File: src/rtl/dmem_lsu.sv
// dmem_lsu: single-outstanding load/store initiator for a 16-bit big-endian data memory.
// Latency after accept: load/word store resp at +2, byte store (read-modify-write) at +3, error at +1.
// Backpressure: req_ready only in IDLE; a response is held stable until resp_ready is seen.
// Option: define LSU_ALIGN_CHK_EN to reject word accesses at odd byte addresses.
module dmem_lsu #(
  parameter int ADDR_W = 8
) (
  input  logic              clk,
  input  logic              rst_n,
  input  logic              req_valid,
  output logic              req_ready,
  input  logic              req_write,
  input  logic              req_byte,
  input  logic [ADDR_W-1:0] req_addr,
  input  logic [15:0]       req_wdata,
  output logic              resp_valid,
  input  logic              resp_ready,
  output logic [15:0]       resp_rdata,
  output logic              resp_err,
  output logic [15:0]       mem_addr,
  output logic [15:0]       mem_wdata,
  output logic              mem_read,
  output logic              mem_write,
  input  logic [15:0]       mem_rdata
);

  typedef enum logic [2:0] {
    IDLE   = 3'd0,
    RD     = 3'd1,
    RMW_RD = 3'd2,
    RMW_WR = 3'd3,
    WR     = 3'd4,
    RESP   = 3'd5
  } state_t;

  typedef struct packed {
    logic              write;
    logic              byte_acc;
    logic [ADDR_W-1:0] addr;
    logic [15:0]       wdata;
  } req_t;

  state_t      state, state_nxt;
  req_t        req_q;
  logic [7:0]  merge_q;
  logic [15:0] rdata_q;
  logic        err_q;
  logic        accept;
  logic        req_err;
  logic [15:0] addr_ext;

  assign accept     = (state == IDLE) && req_valid;
  assign addr_ext   = 16'(req_q.addr);
  assign resp_rdata = rdata_q;
  assign resp_err   = err_q;

  // Reject word accesses that would run past the top of memory (and odd ones when checking alignment).
  always_comb begin
    req_err = !req_byte && (req_addr == {ADDR_W{1'b1}});
`ifdef LSU_ALIGN_CHK_EN
    if (!req_byte && req_addr[0]) begin
      req_err = 1'b1;
    end
`endif
  end

  // State register; async reset drops the strobes at once since they decode from state.
  always_ff @(posedge clk or negedge rst_n) begin
    if (!rst_n) begin
      state <= IDLE;
    end else begin
      state <= state_nxt;
    end
  end

  // Request capture, read-data capture and byte-merge register.
  always_ff @(posedge clk or negedge rst_n) begin
    if (!rst_n) begin
      req_q   <= '0;
      merge_q <= '0;
      rdata_q <= '0;
      err_q   <= 1'b0;
    end else begin
      if (accept) begin
        req_q   <= '{write: req_write, byte_acc: req_byte, addr: req_addr, wdata: req_wdata};
        rdata_q <= '0;
        err_q   <= req_err;
      end
      if (state == RD) begin
        rdata_q <= req_q.byte_acc ? {8'h00, mem_rdata[15:8]} : mem_rdata;
      end
      if (state == RMW_RD) begin
        // Only the neighbouring byte survives the merge; the addressed byte is replaced.
        merge_q <= mem_rdata[7:0];
      end
    end
  end

  // Next-state and strobe decode; memory bus is zero whenever no strobe is active.
  always_comb begin
    state_nxt  = state;
    req_ready  = 1'b0;
    resp_valid = 1'b0;
    mem_read   = 1'b0;
    mem_write  = 1'b0;
    mem_addr   = '0;
    mem_wdata  = '0;
    case (state)
      IDLE: begin
        req_ready = 1'b1;
        if (req_valid) begin
          if (req_err) begin
            state_nxt = RESP;
          end else if (!req_write) begin
            state_nxt = RD;
          end else if (req_byte) begin
            state_nxt = RMW_RD;
          end else begin
            state_nxt = WR;
          end
        end
      end
      RD: begin
        mem_read  = 1'b1;
        mem_addr  = addr_ext;
        state_nxt = RESP;
      end
      RMW_RD: begin
        mem_read  = 1'b1;
        mem_addr  = addr_ext;
        state_nxt = RMW_WR;
      end
      RMW_WR: begin
        mem_write = 1'b1;
        mem_addr  = addr_ext;
        mem_wdata = {req_q.wdata[7:0], merge_q};
        state_nxt = RESP;
      end
      WR: begin
        mem_write = 1'b1;
        mem_addr  = addr_ext;
        mem_wdata = req_q.wdata;
        state_nxt = RESP;
      end
      RESP: begin
        resp_valid = 1'b1;
        if (resp_ready) begin
          state_nxt = IDLE;
        end
      end
      default: state_nxt = IDLE;
    endcase
  end

endmodule

File: config.mk
export PLATFORM = ihp-sg13g2
export DESIGN_NAME = dmem_lsu
export DESIGN_NICKNAME = d
export VERILOG_FILES = /design/src/rtl/dmem_lsu.sv
export SDC_FILE = /design/constraint.sdc
export NUM_CORES = 1
export LEC_CHECK = 0
export ABC_AREA = 1
export BUFFER_PORTS_ARGS = -buffer_cell sg13g2_buf_2
export CORE_ASPECT_RATIO = 1.75
export CORE_UTILIZATION = 23
export DETAILED_ROUTE_END_ITERATION = 10
export HOLD_SLACK_MARGIN = 0.08
export PLACE_DENSITY = 0.49
export SLEW_MARGIN = 20
export SYNTH_ARGS = -nofsm -noshare
export SYNTH_HDL_FRONTEND = slang
export SYNTH_SLANG_ARGS = --single-unit
File: constraint.sdc
create_clock -name clk -period 1.2 [get_ports clk]
set_input_delay 0.12 -clock clk [delete_from_list [all_inputs] [get_ports clk]]
set_output_delay 0.12 -clock clk [all_outputs]
set_load 0.05 [all_outputs]
==> flow_metrics.tcl, run 1 <==
set metrics [dict create \
    outcome "completed" \
    dp.final_hpwl_um 9380 \
    nWellTaps 0 \
    cts_buffer_depth 2 \
    syn-instance-count 278 \
    final_nets 454 \
    wl_um 11600 \
    place_ws_ps 59.8 \
    ir_drop_mv 15.0 \
    cp.arrival_ps 1050 \
    rows 49 \
    synthDistinctLibCells 21 \
    cp_top_family "buffers and inverters" \
    crit_chain "buf_8 > nor3_2 > buf_1 > nor2_2 > nand2_2 > inv_4 > nor2b_2 > buf_8" \
    cts-buffers-inserted 9 \
    fillers 1381 \
    crit_buf_inv 4 \
    setup_viol 0 \
    seq_area_um2 2600 \
    hold_violations 0 \
    dieArea_um2 31900 \
    insertion_delay_ps 180 \
    fin_skew_ps 2.51 \
    first_pass_iters 4 \
    finalCritPeriodShare_pct 97.9 \
    hp-class "input port to register" \
    final_layout_size_suffix_gt1_share_pct 39.1 \
    root_buffer "buf_8" \
    syn_area_per_cell_um2 16.8 \
    ios 99 \
    rsz0062_at_grt "yes" \
    die_y_um 223 \
    yosys_warnings 1 \
    num_antenna_cells 0 \
    gr-usage-all-layers_pct 4.95 \
    clock_sinks 53 \
    crit_type "register to primary output" \
    cts_tree "done" \
    cpPeakStageDelay_ps 190 \
    drc 0 \
    end_kind "primary output" \
    power.leakage_nw 870 \
    dpl.cell_count 385 \
    setup_ws_ps 25.1 \
    pwr_density_cell_nw_per_um2 1370 \
    cp_max_fo 8 \
    tightest_slew_ps 225 \
    gp_congestion 0.537 \
    multi_input_area_um2 1740 \
    grt_pass1_wl_um 16900 \
    core_um2 19800 \
    vias 2128 \
    port_buffers 90 \
    avgRoutedWirePerCell_um 28.2 \
    slew_headroom_pct 91.0 \
    fmax_mhz 851 \
    grt_start_max_net_pins 9 \
    drt_iter0_markers 80 \
    power.total_mw 8.74 \
    h-tree-depth 3 \
    cp.required_ps 1080 \
    placed_area_um2 5640 \
    drtAntennaViolNets 0 \
    antenna_found_initial 0 \
    die_w_um 143 \
    cpMaxStageDelayCell "dfrbpq_2" \
    area_delta_synth_final_pct 36.7 \
    vias_per_cell 5.20 \
    ys_seq_area_share_pct 55.6 \
    cpMostUsedCell "buf_8" \
    final_area_um2 6380 \
    post-route-min-period_ps 1170 \
    gr-total-overflow 0 \
    critPathLaunchType "register" \
    drv_fanout 0 \
    hold_buffers 0 \
    ys_seq_elements 53 \
    maxCapViolations 0 \
    syn_area_um2 4670 \
    drv_slew 0 \
    start_util_pct 23.5 \
    final_cells 409 \
    grt_pass1_vias 2382 \
    clkTransAtPathRegs_ps 30 \
]
## repair_timing
item / in CTS / in global routing
endpoints found under the setup margin: 24 / 32
gates resized for setup: 28 / 51
pin swaps: 4 / 5
setup buffers: 7 / 6
## flip-flops by register name (all words and copies together) (netlist names)
signal / cells
req_q: 17
resp_rdata: 16
state: 3
addr_ext: 8
merge_q: 8
resp_err: 1
## metal layers
layer   vias to the layer above  GRT usage, %  wire length, um
Metal1                     1180             -                -
Metal3                       13          8.30             5310
Metal4                        0         0.194              120
Metal2                      935          11.6             6120
Metal5                        -             0                0
## path summary, 6_finish.rpt
| path | start | end | slack (ps) | cells after the start |
|---|---|---|---|---|
| worst min-delay path | mem_rdata[8] | resp_rdata[8] | 120 | 3 |
| min in group asynchronous | rst_n | req_q[24] | 220 | 1 |
| worst max register to register | state[1] | resp_rdata[5] | 120 | 8 |
| max in group asynchronous | rst_n | resp_rdata[9] | 680 | 2 |
| worst max-delay path | state[1] | mem_addr[2] | 30 | 8 |
| worst min register to register | resp_err | resp_err | 290 | 2 |
## final cells by class
| type | instances | share of cell area (%) |
|---|---|---|
| clock buffer | 9 | 3.33 |
| sequential | 53 | 40.8 |
| multi-input combinational | 168 | 27.2 |
| timing repair buffer | 128 | 23.5 |
| inverter | 40 | 4.01 |
| clock inverter | 3 | 0.256 |
| tie | 8 | 0.910 |
## logic make-up after synthesis
group                  after synthesis  share of synthesized area [%]
buffers and inverters               56                           9.02
and+or+nand+nor                     91                           16.0
muxes                               22                           8.55
other                                1                          0.155
AOI/OAI and AO/OA                   55                           10.7
DFF                                 53                           55.6
## worst register-to-register path, delay by kind of cell (launching register included)
| kind | cells | stage delay, ps |
|---|---|---|
| AND/OR/NAND/NOR | 2 | 200 |
| flip-flops | 1 | 190 |
| buffers and inverters | 5 | 520 |
| AO/OA/AOI/OAI | 1 | 60 |
## cell usage in the layout, fill, tap and decap left out, types with 15 or more instances in the layout
cell type   n
buf_2      70
dfrbpq_1   50
o21ai_1    40
inv_1      36
nand2_1    34
buf_8      24
mux2_1     22
buf_4      22
buf_1      20
nand2_2    17
nor2_1     17
a21oi_1    15
## stage by stage
stage	util, %	hold WS (ps)	TNS, ps
6_report	32.2	118	0
5_1_grt	32.2	106	-844
4_1_cts	30.6	102	0
3_5_place_dp	28.4	283	0
3_3_place_gp	28.4	278	0
2_1_floorplan	-	217	0
## report_power, final
part,switching [mW],internal [mW]
clock,0.438,0.560
combinational,2.36,1.59
sequential,0.293,3.50
## Yosys cell counts, drive strengths merged
library cell	count	area, um^2
dfrbpq	53	2600
nand3	3	27.2
nand2	51	377
tielo	1	7.26
nand2b	3	27.2
nor2b	9	81.6
nor2	19	142
nor3	6	90.7
o21ai	40	363
a21oi	15	136
mux2	22	399
buf	16	191
inv	40	230
No activity file was read; power rests on OpenSTA's default activity.
==> run 2, diff against run 1 <==
Settings changed: BUFFER_PORTS_ARGS -buffer_cell sg13g2_buf_2 to -buffer_cell sg13g2_buf_4.
==> run 2 against run 1 <==
Compared with the run above:
- total power up 0.71%
- critical path depth down 1
- register-to-register slack worse by 50 ps
- final area up 3.9%
- worst setup slack worse by 24 ps
- sequential power about the same
- sequential share of layout area down 1.5 points
- critical path type unchanged
- critical endpoint is now mem_wdata[9]
- largest cell class unchanged
- highest routed layer unchanged
==> flow_metrics.tcl, run 2 (synthesized netlist as in run 1, its figures left out) <==
set metrics [dict create \
    fmax_mhz 834 \
    setup-tns-final_ps 0 \
    post-route-min-period_ps 1200 \
    rsz0062_at_grt "yes" \
    pwr_density_cell_nw_per_um2 1330 \
    cp.required_ps 1080 \
    top_register "req_q" \
    die_y_um 223 \
    root_buffer "buf_8" \
    critPathLaunchType "register" \
    gr-total-overflow 0 \
    cts_buffer_depth 2 \
    hold_violations 0 \
    vias_per_cell 5.25 \
    hp-class "input port to register" \
    final_layout_size_suffix_gt1_share_pct 37.1 \
    crit_type "register to primary output" \
    dpl.cell_count 388 \
    clock_sinks 53 \
    clkPwrFrac_pct 11.3 \
    cp.arrival_ps 1080 \
    maxCapViolations 0 \
    first_pass_iters 4 \
    internal_power_mw 5.77 \
    power.leakage_nw 871 \
    dieArea_um2 31900 \
    num_antenna_cells 0 \
    finalCritPeriodShare_pct 99.9 \
    drc 0 \
    wl_um 11400 \
    end_kind "primary output" \
    antenna_found_initial 0 \
    slew_headroom_pct 91.3 \
    p_sw_mw 3.04 \
    drt_iter0_markers 58 \
    cts_tree "done" \
    largest_reg_flops 17 \
    final_nets 455 \
    dp.final_hpwl_um 9420 \
    ff2ff_path_depth 7 \
    gp_congestion 0.546 \
    p_seq_share_pct 42.7 \
    r2r_start "state[1]" \
    final_common_cell "buf_4" \
    cp_max_fo 8 \
    drv_fanout 0 \
    ios 99 \
    holdPathEnd "resp_rdata[12]" \
    power.total_mw 8.81 \
    worstSetupStartpoint "state[1]" \
    reg2reg_to "req_q[8]" \
    tightest_slew_ps 218 \
    h-tree-depth 3 \
    clkTransAtPathRegs_ps 30 \
    area_delta_synth_final_pct 42.0 \
    grt_start_max_net_pins 9 \
    drtAntennaViolNets 0 \
    drv_slew 0 \
    die_w_um 143 \
    holdPathStages 3 \
    grt_pass1_wl_um 17000 \
    cts-buffers-inserted 9 \
    final_core_util_pct 33.4 \
    insertion_delay_ps 180 \
    r2r_slack_ps 70 \
    start_util_pct 23.5 \
    vias 2153 \
    power_frac_comb_pct 46.0 \
    rows 49 \
    final_cells 410 \
    setup_viol 0 \
    outcome "completed" \
    port_buffers 90 \
    gr-usage-all-layers_pct 5.01 \
    avgRoutedWirePerCell_um 27.8 \
    sw_frac_of_total_pct 34.5 \
    core_um2 19800 \
    grt_pass1_vias 2384 \
    hp-start "mem_rdata[12]" \
    fin_skew_ps 1.84 \
    mostFrequentLayoutCells "buf_4 (86), dfrbpq_1 (50), nand2_1 (43), o21ai_1 (40), inv_1 (37)" \
    hold_ws_ps 108 \
    fillers 1320 \
    ir_drop_mv 15.4 \
    nWellTaps 0 \
]
-- run 2: worst max-delay path, stage by stage, from the launching register on --
cell and delay (ps):
dfrbpq_2 210, buf_8 80, nor3_2 110, buf_2 130, buf_8 100, nand2_1 50
o21ai_1 60, buf_4 160
-- run 2: power by group through the flow --
stage          registers (mW)  logic [mW]  clock network, mW
3_5_place_dp             3.79        3.68                  0
5_1_grt                  3.83        4.35               1.09
4_1_cts                  3.77        3.78               1.03
6_report                 3.76        4.05              0.997
2_1_floorplan            4.04        2.05                  0
3_3_place_gp             3.79        3.66                  0
-- run 2: how the worst max path moves through the flow --
stage | to | slack [ps] | cells after the start
after floorplan | mem_addr[0] | 7 | 6
after global placement | mem_wdata[10] | 130 | 6
after detailed placement | mem_wdata[2] | 70 | 6
after CTS | mem_addr[0] | -0.03 | 8
after global routing | mem_wdata[13] | -80 | 7
final | mem_wdata[9] | 0.7 | 7
-- run 2: layer usage --
metal   vias up  GRT usage (%)  wire length (um)
Metal1     1178              -                 -
Metal2      965           12.0              6080
Metal4        0              0                31
Metal5        -              0                 0
Metal3       10           8.32              5290
-- run 2: final cells by class --
cell class	instances	area, um^2	area share (%)
timing repair buffer	129	1790	27.0
multi-input combinational	168	1710	25.7
clock buffer	9	212	3.20
sequential	53	2600	39.2
tie	8	58.1	0.876
clock inverter	3	16.3	0.246
inverter	40	243	3.67
-- run 2: through the flow --
stage | cell area, um^2 | worst slack [ps]
floorplan | 4730 | 7.39
global placement | 6130 | 127
detailed placement | 6130 | 65.5
CTS | 6440 | -0.0315
global route | 6630 | -75.3
finish | 6630 | 0.704
-- run 2: timing repair --
action | 4_1_cts | 5_1_grt
pin swaps | 3 | 4
setup buffers | 6 | 5
hold buffers | 0 | 0
resized for setup | 10 | 27
endpoints found under the setup margin | 24 | 26
==> run 3, diff against run 2 <==
Settings changed: ABC_AREA 1 to unset, CORE_UTILIZATION 23 to 51, PLACE_DENSITY 0.49 to 0.89.
==> run 3 against run 2 <==
Compared with the run above:
- the run now ends with negative setup slack unresolved
- synthesized area is 0.31% lower
- via count is 18% higher
- first-iteration DRC count grew to 3.4 times the previous value
- die area is 46% lower
- clock skew is 5.8 ps higher
- worst hold slack worse by 9.0 ps
- fmax is 1.2% lower
==> flow_metrics.tcl, run 3 <==
set metrics [dict create \
    ir_drop_mv 11.6 \
    post-route-min-period_ps 1210 \
    crit_type "register to primary output" \
    cp.required_ps 1080 \
    rsz0062_at_grt "yes" \
    start_util_pct 52.2 \
    hold_violations 0 \
    dp.final_hpwl_um 8430 \
    synth_top_area_share_pct 55.8 \
    vias 2551 \
    ys_seq_elements 53 \
    slew_headroom_pct 90.7 \
    core_um2 8920 \
    final_layout_size_suffix_gt1_share_pct 31.5 \
    insertion_delay_ps 240 \
    drt_iter0_markers 196 \
    rows 33 \
    maxCapViolations 0 \
    final_nets 448 \
    yosys_warnings 1 \
    fmax_mhz 824 \
    synth_most_common_cell "dfrbpq_1" \
    power.total_mw 7.86 \
    clock_sinks 53 \
    vias_per_cell 6.33 \
    finalCritPeriodShare_pct 101 \
    clkTransAtPathRegs_ps 50 \
    drv_slew 0 \
    gr-usage-all-layers_pct 9.15 \
    cts_tree "done" \
    final_common_cell "buf_4" \
    crit_buf_inv 3 \
    critPathLaunchType "register" \
    setup_ws_ps -14.3 \
    final_core_util_pct 79.1 \
    nWellTaps 0 \
    root_buffer "buf_4" \
    die_w_um 107 \
    top_register "req_q" \
    synth_commonest_cells "dfrbpq_1 (53), mux2_1 (33), inv_1 (28), a22oi_1 (26)" \
    die_y_um 161 \
    synth_area_leader_cell "dfrbpq_1" \
    drv_fanout 0 \
    syn-instance-count 239 \
    gr-total-overflow 0 \
    setup_viol 3 \
    num_antenna_cells 0 \
    violations "negative setup slack" \
    outcome "complete, but fails checks" \
    power.leakage_nw 202 \
    tightest_slew_ps 232 \
    avgRoutedWirePerCell_um 32.5 \
    cp_top_family "buffers and inverters" \
    grt_pass1_vias 2367 \
    dieArea_um2 17300 \
    ys.flop_type "dfrbpq_1" \
    cpMostUsedCell "buf_8" \
    crit_chain "nor2b_2 > and2_2 > buf_8 > a22oi_1 > inv_1 > buf_8" \
    port_buffers 90 \
    drc 0 \
    multi_input_area_um2 1600 \
    fillers 304 \
    ios 99 \
    drtAntennaViolNets 0 \
    grt_start_max_net_pins 9 \
    seq_area_um2 2600 \
    cts_buffer_depth 2 \
    pwr_density_cell_nw_per_um2 1110 \
    largest_reg_flops 17 \
    grt_pass1_wl_um 16900 \
    cts-buffers-inserted 9 \
    ys_seq_area_share_pct 55.8 \
    cp_max_fo 8 \
    antenna_found_initial 0 \
    first_pass_iters 4 \
    synthTopCellsByArea "dfrbpq_1 (56%), mux2_1 (13%), a22oi_1 (6.1%)" \
    mostFrequentLayoutCells "buf_4 (84), dfrbpq_1 (50), dlygate4sd3_1 (40), mux2_1 (33), inv_1 (29)" \
    hp-class "input port to register" \
    end_kind "primary output" \
    gp_congestion 0.520 \
    syn_area_per_cell_um2 19.5 \
    h-tree-depth 3 \
    cpPeakStageDelay_ps 220 \
    area_delta_synth_final_pct 51.7 \
    cp.arrival_ps 1090 \
    syn_area_um2 4650 \
    fin_skew_ps 7.69 \
    cpMaxStageDelayCell "dfrbpq_2" \
    synthDistinctLibCells 26 \
    wl_um 13100 \
    setup-tns-final_ps -29.2 \
]
## run 3: changes by cell type after synthesis, sizes merged, moves of 3 or more
cell,change
a21oi,-7
a22oi,+26
and2,+13
buf,+9
inv,-12
mux2,+11
nand2,-46
nand3,+7
nor2,-16
nor2b,+3
nor3,-5
o21ai,-27
## run 3: repair_timing
| item | in CTS | in global routing |
|---|---|---|
| resized for setup | 10 | 30 |
| setup buffers | 3 | 6 |
| hold buffers | 32 | 8 |
| endpoints found under the setup margin | 26 | 29 |
| pin swaps | 1 | 15 |
| endpoints found under the hold margin | 32 | 9 |
## run 3: power by group
| group | internal (mW) | switching, mW |
|---|---|---|
| clock | 0.284 | 0.383 |
| sequential | 3.38 | 0.363 |
| combinational | 1.51 | 1.94 |
| total | 5.17 | 2.69 |
## run 3: cells by family after synthesis
family,Yosys count,synth area share [%]
AOI/OAI and AO/OA,49,10.7
xor gates and xnor gates,1,0.312
buffers and inverters,53,10.3
DFF,53,55.8
muxes,33,12.9
other,1,0.156
and+or+nand+nor,49,9.83
## run 3: layer usage
| layer | track usage, % | vias up | routed length (um) |
|---|---|---|---|
| Metal4 | 0.160 | 0 | 1110 |
| Metal2 | 26.6 | 1231 | 7590 |
| Metal1 | - | 1163 | - |
| Metal5 | 0 | - | 0 |
| Metal3 | 11.3 | 157 | 4380 |
## run 3: path summary, 6_finish.rpt
path	depth (start not counted)	end	startpoint	slack (ps)
max	6	mem_wdata[7]	state[0]	-10
min	3	resp_rdata[10]	mem_rdata[10]	100
max reg2reg	6	req_q[2]	state[1]	50
min reg2reg	2	addr_ext[6]	addr_ext[6]	290
max in group asynchronous	4	addr_ext[0]	rst_n	340
min in group asynchronous	2	resp_rdata[9]	rst_n	470
## run 3: metrics by stage
stage                     hold slack [ps]  instance area [um^2]  setup WS [ps]  std cells
final                                98.8                  7060          -14.3        403
after global placement                274                  5930            171        342
after floorplan                       217                  4700           30.0        246
after detailed placement              285                  5930            116        342
after CTS                            80.2                  6650          -1.15        389
after global routing                 80.8                  7060          -84.5        403
## run 3: final cells by class
type | instances | area share (%)
Inverter | 28 | 2.21
Clock inverter | 3 | 0.231
Sequential cell | 53 | 36.9
Timing Repair Buffer | 170 | 35.4
Clock buffer | 9 | 1.85
Multi-Input combinational cell | 132 | 22.6
Tie cell | 8 | 0.823
## run 3: worst reg2reg max path, stage by stage, from the launching register on
cell      delay [ps]
dfrbpq_2         210
buf_1             80
nor3_2           120
nand2_2           80
buf_1            160
buf_1            200
mux2_1           190
